--- config.mk ---
export PLATFORM = ihp-sg13g2
export DESIGN_NAME = alu_op_sequencer
export DESIGN_NICKNAME = d
export VERILOG_FILES = /design/src/rtl/alu_op_sequencer_pkg.sv /design/src/rtl/alu_regfile4x4.sv /design/src/rtl/alu_op_sequencer.sv
export SDC_FILE = /design/constraint.sdc
export NUM_CORES = 1
export LEC_CHECK = 0
export BUFFER_PORTS_ARGS = -buffer_cell sg13g2_buf_2
export CELL_PAD_IN_SITES_DETAIL_PLACEMENT = 1
export CELL_PAD_IN_SITES_GLOBAL_PLACEMENT = 1
export CORE_MARGIN = 25
export CORE_UTILIZATION = 48
export CTS_CLUSTER_SIZE = 4
export DETAILED_ROUTE_END_ITERATION = 7
export HOLD_SLACK_MARGIN = 0.05
export PLACE_DENSITY_LB_ADDON = 0.05
export SLEW_MARGIN = 20
export SYNTH_ARGS = -nofsm -noshare
export SYNTH_HDL_FRONTEND = slang
export SYNTH_SLANG_ARGS = --single-unit
--- constraint.sdc ---
create_clock -name clk -period 2.2 [get_ports clk]
set_input_delay 0.22 -clock clk [delete_from_list [all_inputs] [get_ports clk]]
set_output_delay 0.22 -clock clk [all_outputs]
set_load 0.05 [all_outputs]
--- src/rtl/alu_op_sequencer_pkg.sv ---
// rtl/alu_op_sequencer_pkg.sv - shared opcodes, state encoding and instruction field positions
package alu_op_sequencer_pkg;

  // ALU opcode select values (alu_c)
  localparam logic [2:0] OP_NEGA = 3'b000;
  localparam logic [2:0] OP_NEGB = 3'b001;
  localparam logic [2:0] OP_ADD  = 3'b010;
  localparam logic [2:0] OP_SUB  = 3'b011;
  localparam logic [2:0] OP_AND  = 3'b100;
  localparam logic [2:0] OP_OR   = 3'b101;
  localparam logic [2:0] OP_MULL = 3'b110;
  localparam logic [2:0] OP_MULH = 3'b111;

  typedef enum logic [1:0] {
    ST_IDLE = 2'd0,
    ST_EXEC = 2'd1,
    ST_WB   = 2'd2
  } state_e;

  // Instruction field bit positions; bit 9 selects LOAD vs ALU op
  localparam int INSTR_LOAD_BIT = 9;
  localparam int LD_RD_HI = 8;
  localparam int LD_RD_LO = 7;
  localparam int IMM_HI   = 3;
  localparam int IMM_LO   = 0;
  localparam int OPC_HI   = 8;
  localparam int OPC_LO   = 6;
  localparam int RD_HI    = 5;
  localparam int RD_LO    = 4;
  localparam int RS1_HI   = 3;
  localparam int RS1_LO   = 2;
  localparam int RS2_HI   = 1;
  localparam int RS2_LO   = 0;

endpackage

--- src/rtl/alu_regfile4x4.sv ---
// rtl/alu_regfile4x4.sv - 4x4-bit register file, two operand reads, one debug read, one write
module alu_regfile4x4 (
  input  logic       clk,
  input  logic       reset,
  input  logic       we,
  input  logic [1:0] waddr,
  input  logic [3:0] wdata,
  input  logic [1:0] raddr1,
  output logic [3:0] rdata1,
  input  logic [1:0] raddr2,
  output logic [3:0] rdata2,
  input  logic [1:0] dbg_sel,
  output logic [3:0] dbg_data
);

  logic [3:0] regs_q [4];

  // Storage: reset clears every entry and wins over a pending write
  always_ff @(posedge clk) begin
    if (reset) begin
      for (int i = 0; i < 4; i++) begin
        regs_q[i] <= 4'd0;
      end
    end else if (we) begin
      regs_q[waddr] <= wdata;
    end
  end

  assign rdata1   = regs_q[raddr1];
  assign rdata2   = regs_q[raddr2];
  assign dbg_data = regs_q[dbg_sel];

endmodule

--- src/rtl/alu_op_sequencer.sv ---
// rtl/alu_op_sequencer.sv - instruction issue / write-back stage around the 4-bit ALU
module alu_op_sequencer
  import alu_op_sequencer_pkg::*;
#(
  parameter int INSTR_W = 10
) (
  input  logic               clk,
  input  logic               reset,
  input  logic               in_valid,
  output logic               in_ready,
  input  logic [INSTR_W-1:0] in_instr,
  output logic [3:0]         alu_a,
  output logic [3:0]         alu_b,
  output logic [2:0]         alu_c,
  input  logic [3:0]         alu_out,
  output logic               res_valid,
  output logic [1:0]         res_rd,
  output logic [3:0]         res_data,
  input  logic [1:0]         dbg_sel,
  output logic [3:0]         dbg_data
);

  state_e     state_q, state_d;
  logic [1:0] rd_q;
  logic [3:0] result_q;
  logic [3:0] alu_a_q, alu_b_q;
  logic [2:0] alu_c_q;

  logic       accept;
  logic       is_load;
  logic [1:0] rs1, rs2, dst;
  logic [3:0] rs1_data, rs2_data;

  assign is_load = in_instr[INSTR_LOAD_BIT];
  assign rs1     = in_instr[RS1_HI:RS1_LO];
  assign rs2     = in_instr[RS2_HI:RS2_LO];
  assign dst     = is_load ? in_instr[LD_RD_HI:LD_RD_LO] : in_instr[RD_HI:RD_LO];
  assign accept  = in_valid & in_ready;

  alu_regfile4x4 u_regfile (
    .clk      (clk),
    .reset    (reset),
    .we       (res_valid),
    .waddr    (rd_q),
    .wdata    (result_q),
    .raddr1   (rs1),
    .rdata1   (rs1_data),
    .raddr2   (rs2),
    .rdata2   (rs2_data),
    .dbg_sel  (dbg_sel),
    .dbg_data (dbg_data)
  );

  // Next-state and handshake outputs; LOADs skip EXEC since the result is the immediate
  always_comb begin
    state_d   = state_q;
    in_ready  = 1'b0;
    res_valid = 1'b0;
    case (state_q)
      ST_IDLE: begin
        in_ready = 1'b1;
        if (in_valid) begin
          state_d = is_load ? ST_WB : ST_EXEC;
        end
      end
      ST_EXEC: state_d = ST_EXEC == state_q ? ST_WB : ST_IDLE;
      ST_WB: begin
        res_valid = 1'b1;
        state_d   = ST_IDLE;
      end
      default: state_d = ST_IDLE;
    endcase
  end

  // State register
  always_ff @(posedge clk) begin
    if (reset) begin
      state_q <= ST_IDLE;
    end else begin
      state_q <= state_d;
    end
  end

  // Instruction latch, operand registers and result capture; operands are sampled at accept
  always_ff @(posedge clk) begin
    if (reset) begin
      rd_q     <= 2'd0;
      result_q <= 4'd0;
      alu_a_q  <= 4'd0;
      alu_b_q  <= 4'd0;
      alu_c_q  <= 3'd0;
    end else begin
      if (accept) begin
        rd_q <= dst;
        if (is_load) begin
          result_q <= in_instr[IMM_HI:IMM_LO];
        end else begin
          alu_a_q <= rs1_data;
          alu_b_q <= rs2_data;
          alu_c_q <= in_instr[OPC_HI:OPC_LO];
        end
      end
      if (state_q == ST_EXEC) begin
        result_q <= alu_out;
      end
    end
  end

  assign alu_a    = alu_a_q;
  assign alu_b    = alu_b_q;
  assign alu_c    = alu_c_q;
  assign res_rd   = rd_q;
  assign res_data = result_q;

endmodule

==> results of run 1 <==
==> metrics by stage <==
| step | util | total power [mW] | worst slack, ps | area (sq um) | instances |
|---|---|---|---|---|---|
| 3_5_place_dp | 0.600 | 1.02 | 1150 | 4000 | 245 |
| 3_3_place_gp | 0.600 | 1.02 | 1180 | 4000 | 245 |
| 5_1_grt | 0.623 | 1.38 | 1050 | 4160 | 259 |
| 6_report | 0.623 | 1.33 | 1160 | 4160 | 259 |
| 2_1_floorplan | - | 0.988 | 1170 | 3680 | 207 |
| 4_1_cts | 0.623 | 1.34 | 1140 | 4160 | 259 |
==> cells by family after synthesis <==
kind of cell	Yosys count	share of synthesized area
AND/OR/NAND/NOR	68	0.174
flip-flops	35	0.499
AO/OA/AOI/OAI	30	0.0813
multiplexers	26	0.207
buffers and inverters	13	0.0370
other	1	0.00211
==> how the worst max path moves through the flow <==
stage          slack, ps                                    to  cells past startpoint
4_1_cts             1140                 alu_a[0]$_SDFFE_PP0P_                      5
3_5_place_dp        1150                 alu_a[0]$_SDFFE_PP0P_                      5
6_report            1160                 alu_a[0]$_SDFFE_PP0P_                      5
3_3_place_gp        1180                 alu_a[0]$_SDFFE_PP0P_                      5
5_1_grt             1050                 alu_a[0]$_SDFFE_PP0P_                      5
2_1_floorplan       1170  u_regfile.regs_q[1][0]$_SDFFCE_PN0P_                      3
==> layout make-up <==
type                            instances  share of cell area
Clock inverter                          5             0.00655
Timing Repair Buffer                   50               0.105
Sequential cell                        35               0.412
Tie cell                               35              0.0611
Multi-Input combinational cell        124               0.382
Clock buffer                            9              0.0314
Inverter                                1             0.00131
==> critical path: cells and delay by family (launching register included) <==
| family | cells | cell delay, ps |
|---|---|---|
| AO/OA/AOI/OAI | 1 | 70 |
| buffers and inverters | 1 | 190 |
| AND/OR/NAND/NOR | 3 | 400 |
| flip-flops | 1 | 250 |
==> per-layer routing <==
layer | GRT usage | up-vias | part of all wire | wire (um)
Metal2 | 0.145 | 660 | 0.57 | 3980
Metal5 | 0 | - | 0 | 0
Metal1 | - | 780 | - | -
Metal3 | 0.0859 | 15 | 0.42 | 2980
Metal4 | 0 | 0 | 0.010 | 72
==> flip-flops by register name, indices dropped and copies added, names as in the netlist <==
name              cells
u_regfile.regs_q     16
res_rd                2
alu_a                 4
alu_c                 3
state_q               2
alu_b                 4
res_data              4
==> where the power goes <==
| part | switching (mW) | internal, mW |
|---|---|---|
| registers | 0.0113 | 0.875 |
| clock network | 0.156 | 0.157 |
| logic | 0.0715 | 0.0567 |
==> synth_stat cells, types with 2 or more instances <==
cell type   n
nor2b_1    20
a21oi_1    18
nor3_1      3
nand2b_1    4
a22oi_1     4
mux2_1     14
nand3b_1    2
nand2_1    27
buf_1       4
nor2_1      4
nand3_1     2
dfrbpq_1   35
o21ai_1     8
mux4_1     12
buf_2       6
==> results_dict.tcl, run 1 <==
set metrics [dict create \
    clock_sink_count 35 \
    crit_slowest_cell "dfrbpq_1" \
    setup_viol 0 \
    worst_pin_slew_ps 283 \
    fp.dieH_um 135 \
    cp.required_ps 2300 \
    r2r_cells 5 \
    grt_usage 0.0560 \
    crit_path_start "state_q[1]$_SDFFE_PP0P_" \
    ys_seq_area_frac 0.499 \
    layout_common_cells "41 x buf_2, 35 x dfrbpq_1, 35 x tiehi, 27 x nand2_1, 20 x nor2b_1" \
    synth_area_sq_um 3440 \
    drt-total-wl_um 7040 \
    drc 0 \
    synth.top_cells.by_area "dfrbpq_1 50%, mux4_1 13%, mux2_1 7.4%, nand2_1 5.7%, nor2b_1 5.3%" \
    hold_start "in_instr[6]" \
    num_rows 21 \
    grt_pass1_wl_um 11000 \
    grt_setup_unrepaired "false" \
    grt_pass1_vias 1609 \
    synth_largest_area_cell "dfrbpq_1" \
    finClkSkew_ps 6.76 \
    min_path_cells 3 \
    slowest_delay_ps 250 \
    maxSlewViolCount 0 \
    reg2reg_from "state_q[1]$_SDFFE_PP0P_" \
    cp-start-kind "flip-flop" \
    n_fill_cell 433 \
    slew_headroom 0.887 \
    netlist_instances 173 \
    htreeDepth 3 \
    fin_crit_ps 1040 \
    core_sq_um 6670 \
    cap_viol_max_count 0 \
    hold_class "in2reg" \
    post-route-period-util 0.474 \
    grt_max_degree 9 \
    final_common_cell "buf_2" \
    powerDensity_nw_per_um2 319 \
    final_antenna_net_count 0 \
    vias 1455 \
    max_freq_ghz 0.959 \
    clock_path_buffers 2 \
    synthFlopType "dfrbpq_1" \
    postCtsSetupBuffers 0 \
    root_buffer "buf_4" \
    cts_hold_buffers 0 \
    overflow 0 \
    drv_fanout 0 \
    nets 275 \
    multiInputGateArea_sq_um 1590 \
    synth_area_per_cell_sq_um 19.9 \
    io_pins 42 \
    finalHoldViolations 0 \
    portBuffers 41 \
    cts_tree "done" \
    p_leak_nw 151 \
    diodes 0 \
    clk_pin_slew_ps 40 \
    post-dp-hpwl_um 5590 \
    postCtsResizedCells 0 \
    critPathMaxFanout 8 \
    clk_latency_ps 220 \
    dr.pass1.iters 4 \
    start_util 0.515 \
    seqCellArea_sq_um 1710 \
    nWellTaps 0 \
    numCtsBuffers 9 \
    vdd_drop_max_uv 2080 \
    critPathKind "reg2reg" \
    wl_per_cell_um 27.2 \
    whs_ps 178 \
    ys_types 25 \
    cp_cell_sequence "nor2_2 > nand3b_1 > buf_1 > nand2_1 > a21oi_1" \
    worstReg2RegEnd "alu_a[0]$_SDFFE_PP0P_" \
    outcome "finished, final reports clean" \
    rrSetupSlack_ps 1160 \
    tns_ps 0 \
    grt_antenna_before_repair 0 \
    ys_ff_latch 35 \
    arrival_ps 1140 \
    drive_gt1_frac 0.208 \
    die_width_um 135 \
    hold_path_end "alu_c[0]$_SDFFE_PP0P_" \
    yosysWarnings 1 \
    fp.dieArea_sq_um 18100 \
    vias_per_cell 5.62 \
    gp_congestion 0.504 \
    cp-end-kind "flip-flop" \
    area_growth_pct 21.0 \
    synth.top_cell.area_share 0.499 \
    dr.first_iter.drc_count 81 \
]
Note: power is estimated with default switching activity, not from simulation.
==> inputs of run 2 (changes only) <==
CORE_UTILIZATION = 45   (was 48)
clock period = 1 ns   (was 2.2 ns; I/O delays follow)
==> results_dict.tcl, run 2 (synthesis gave the netlist of run 1 again) <==
set metrics [dict create \
    vias 1489 \
    critPathKind "reg2out" \
    worst_pin_slew_ps 246 \
    cp.required_ps 900 \
    tns_ps 0 \
    vdd_drop_max_uv 5610 \
    cts_tree "done" \
    clk_latency_ps 220 \
    maxSlewViolCount 0 \
    fp.dieArea_sq_um 18900 \
    clock_path_buffers 2 \
    top_usage_layer "Metal2" \
    final_common_cell "buf_2" \
    grt_setup_unrepaired "false" \
    diodes 0 \
    grt_pass1_vias 1622 \
    fp.dieH_um 137 \
    fin_util 0.590 \
    die_width_um 137 \
    powerDensity_nw_per_um2 695 \
    fin_crit_ps 919 \
    overflow 0 \
    layout_common_cells "44 x buf_2, 35 x tiehi, 34 x dfrbpq_1, 27 x nand2_1, 20 x nor2b_1" \
    gp_congestion 0.494 \
    use_metal3 0.0821 \
    cap_viol_max_count 0 \
    arrival_ps 820 \
    wl_per_cell_um 26.5 \
    p_leak_nw 178 \
    whs_ps 67.0 \
    clock_sink_count 35 \
    critPathMaxFanout 6 \
    vias_per_cell 5.49 \
    n_fill_cell 484 \
    max_freq_ghz 1.09 \
    start_util 0.476 \
    hold_class "in2reg" \
    largest_reg_flops 16 \
    slew_headroom 0.902 \
    nWellTaps 0 \
    cp-end-kind "output port" \
    largest-register "u_regfile.regs_q" \
    reg2reg_from "state_q[1]$_SDFFE_PP0P_" \
    nets 285 \
    htreeDepth 3 \
    use_metal4 0 \
    grt_pass1_wl_um 10800 \
    portBuffers 41 \
    grt_usage 0.0518 \
    drc 0 \
    drt-total-wl_um 7190 \
    grt_max_degree 9 \
    finalHoldViolations 0 \
    core_sq_um 7220 \
    outcome "finished, final reports clean" \
    cp-start-kind "flip-flop" \
    crit_path_start "state_q[0]$_SDFFE_PP0P_" \
    post-dp-hpwl_um 5850 \
    drive_gt1_frac 0.218 \
    dr.first_iter.drc_count 74 \
    drv_fanout 0 \
    dr.pass1.iters 4 \
    finClkSkew_ps 4.62 \
    crit_slowest_cell "dfrbpq_1" \
    numCtsBuffers 9 \
    setup_viol 0 \
    clk_pin_slew_ps 40 \
    cp_cell_sequence "nor2_2 > buf_1 > buf_2" \
    slowest_delay_ps 250 \
    io_pins 42 \
    root_buffer "buf_4" \
    hold_start "in_instr[6]" \
    num_rows 22 \
    groute.layer.metal2.usage 0.130 \
    area_growth_pct 24.0 \
    grt_antenna_before_repair 0 \
    final_antenna_net_count 0 \
    post-route-period-util 0.919 \
]
-- run 2: changes by cell type in the layout (fill, tap and decap cells not counted) --
cell,delta
buf_1,+8
buf_2,+3
and3_1,-1
and3_2,+1
dfrbpq_1,-1
dfrbpq_2,+1
dlygate4sd3_1,+1
-- run 2: final cells by class --
type / instances / area (sq um) / share of cell area
multi-input combinational: 124 / 1590 / 0.373
clock buffer: 11 / 145 / 0.0341
inverter: 1 / 5.44 / 0.00128
tie: 35 / 254 / 0.0596
sequential: 35 / 1720 / 0.403
clock inverter: 5 / 27.2 / 0.00639
timing repair buffer: 60 / 524 / 0.123
-- run 2: per-stage QoR --
stage | total power [mW] | instances | setup slack (ps) | cell area [sq um]
3_3_place_gp | 2.26 | 254 | 87.7 | 4070
6_report | 2.96 | 271 | 80.5 | 4260
5_1_grt | 3.08 | 271 | 3.75 | 4260
4_1_cts | 2.98 | 271 | 41.2 | 4260
3_5_place_dp | 2.26 | 254 | 59.5 | 4070
2_1_floorplan | 2.17 | 207 | 10.3 | 3690
-- run 2: final timing paths --
check | to | cells past startpoint | slack [ps]
worst min-delay path | alu_c[0]$_SDFFE_PP0P_ | 3 | 70
worst max-delay path | in_ready | 3 | 80
worst min register to register | alu_b[0]$_SDFFE_PP0P_ | 2 | 300
worst max register to register | u_regfile.regs_q[3][2]$_DFFE_PP_ | 4 | 80
-- run 2: routing by layer --
layer   wire length, um  share of wire
Metal2             4020           0.56
Metal3             3110           0.43
Metal5                0              0
Metal4               57         0.0079
-- run 2: worst max-delay path, delay by kind of cell, from the launching register on --
kind / cells / cell delay [ps]
buf+inv: 2 / 270
flops: 1 / 250
simple gates: 1 / 80
-- run 2: where the power goes --
part / internal (mW) / switching, mW
Combinational: 0.133 / 0.160
Sequential: 1.93 / 0.0240
Clock: 0.367 / 0.351
Total: 2.43 / 0.535
-- run 2: timing repair --
action	4_1_cts	5_1_grt
gates resized for setup	0	1
hold endpoints to repair	1	0
hold buffers	1	0
setup endpoints to repair	0	2
setup buffers	0	0
==> inputs of run 3 (changes only) <==
CORE_UTILIZATION = 40   (was 45)
RECOVER_POWER = 50   (was default)
clock period = 0.8 ns   (was 1 ns; I/O delays follow)
==> results_dict.tcl, run 3 (synthesis gave the netlist of run 1 again) <==
set metrics [dict create \
    violations "setup timing" \
    nWellTaps 0 \
    finClkSkew_ps 6.29 \
    fin_ws_ps -91.2 \
    tns_ps -1750 \
    grt_pass1_vias 1727 \
    dr.pass1.iters 4 \
    vias_per_cell 5.19 \
    htreeDepth 3 \
    p_sw_frac 0.184 \
    seqCellArea_sq_um 1750 \
    critPathMaxFanout 8 \
    max_freq_ghz 1.12 \
    fp.dieArea_sq_um 20400 \
    clk_latency_ps 230 \
    maxSlewViolCount 0 \
    post-route-period-util 1.11 \
    gp_congestion 0.496 \
    p_comb_frac 0.125 \
    arrival_ps 1000 \
    nets 315 \
    area_growth_pct 43.4 \
    vias 1561 \
    worst_pin_slew_ps 221 \
    die_width_um 143 \
    n_fill_cell 543 \
    grt_pass1_wl_um 12000 \
    final_common_cell "buf_2" \
    drv_fanout 0 \
    portBuffers 41 \
    wl_per_cell_um 26.3 \
    slew_headroom 0.912 \
    whs_ps 131 \
    clkPwrFrac 0.235 \
    seq_power_share 0.640 \
    core_sq_um 8360 \
    layout_common_cells "39 x buf_2, 35 x tiehi, 31 x buf_1, 22 x dfrbpq_2, 18 x nor2b_1" \
    setup_viol 35 \
    final_antenna_net_count 0 \
    start_util 0.411 \
    multiInputGateArea_sq_um 1720 \
    power_switching_uw 705 \
    vdd_drop_max_uv 8340 \
    powerDensity_nw_per_um2 776 \
    drc 0 \
    cp.required_ps 910 \
    num_rows 24 \
    grt_antenna_before_repair 0 \
    clock_sink_count 35 \
    hold_class "in2reg" \
    diodes 0 \
    clock_path_buffers 2 \
    fp.dieH_um 143 \
    fin_crit_ps 891 \
    io_pins 42 \
    p_total_mw 3.83 \
    dr.first_iter.drc_count 53 \
    finalHoldViolations 0 \
    cap_viol_max_count 0 \
    p_leak_nw 217 \
    cp-start-kind "flip-flop" \
    critPathKind "reg2reg" \
    root_buffer "buf_4" \
    cts_tree "done" \
    grt_max_degree 9 \
    largest_reg_flops 16 \
    cp-end-kind "flip-flop" \
    outcome "finished with violations" \
    largest-register "u_regfile.regs_q" \
    post-dp-hpwl_um 5950 \
    drive_gt1_frac 0.409 \
    p_int_mw 3.12 \
    grt_setup_unrepaired "true" \
    grt_usage 0.0563 \
    overflow 0 \
    drt-total-wl_um 7900 \
    numCtsBuffers 9 \
    clk_pin_slew_ps 40 \
]
[run 3: area by class of cell]
class / count / share of cell area
clock buffer: 11 / 0.0295
clock inverter: 5 / 0.00552
inverter: 1 / 0.00110
multi-input combinational: 124 / 0.349
sequential: 35 / 0.356
tie: 35 / 0.0515
timing repair buffer: 90 / 0.207
[run 3: path summary, 6_finish.rpt]
kind / slack, ps / depth (start not counted) / startpoint / end
setup / recovery: -90 / 7 / state_q[0]$_SDFFE_PP0P_ / res_data[2]$_SDFFE_PP0P_
hold / removal: 130 / 3 / reset / u_regfile.regs_q[3][1]$_DFFE_PP_
setup reg to reg: -90 / 7 / state_q[0]$_SDFFE_PP0P_ / res_data[2]$_SDFFE_PP0P_
hold reg to reg: 290 / 2 / alu_a[0]$_SDFFE_PP0P_ / alu_a[0]$_SDFFE_PP0P_
[run 3: critical path: stages (launching register included)]
cell and delay (ps):
dfrbpq_2 210, buf_2 90, buf_8 80, buf_16 70
nor2b_1 50, a22oi_1 60, o21ai_1 100, nor2b_1 100
[run 3: per-stage QoR]
stage	util	std cells	setup WS (ps)	cell area (sq um)
after global placement	0.508	262	-36.8	4250
after floorplan	-	207	-185	3720
after global routing	0.589	301	-143	4930
after CTS	0.570	297	-85.2	4770
after detailed placement	0.508	262	-79.8	4250
final	0.589	301	-91.2	4930
[run 3: metal layers]
layer / track usage / wire length [um]
Metal5: 0 / 0
Metal4: 0 / 76
Metal3: 0.0771 / 3110
Metal2: 0.158 / 4720
[run 3: timing repair]
action | 4_1_cts | 5_1_grt
hold buffers | 4 | 0
pin swaps | 11 | 3
setup buffers | 15 | 7
resized for setup | 43 | 25
cloned | 0 | 0
endpoints found under the setup margin | 35 | 42
endpoints found under the hold margin | 5 | 0
[run 3: power groups by stage]
stage | clock, mW | sequential [mW] | combinational (mW)
after global placement | 0 | 2.47 | 0.389
after floorplan | 0 | 2.51 | 0.219
final | 0.900 | 2.45 | 0.478
after global routing | 1.02 | 2.45 | 0.511
after detailed placement | 0 | 2.47 | 0.397
after CTS | 0.926 | 2.44 | 0.444
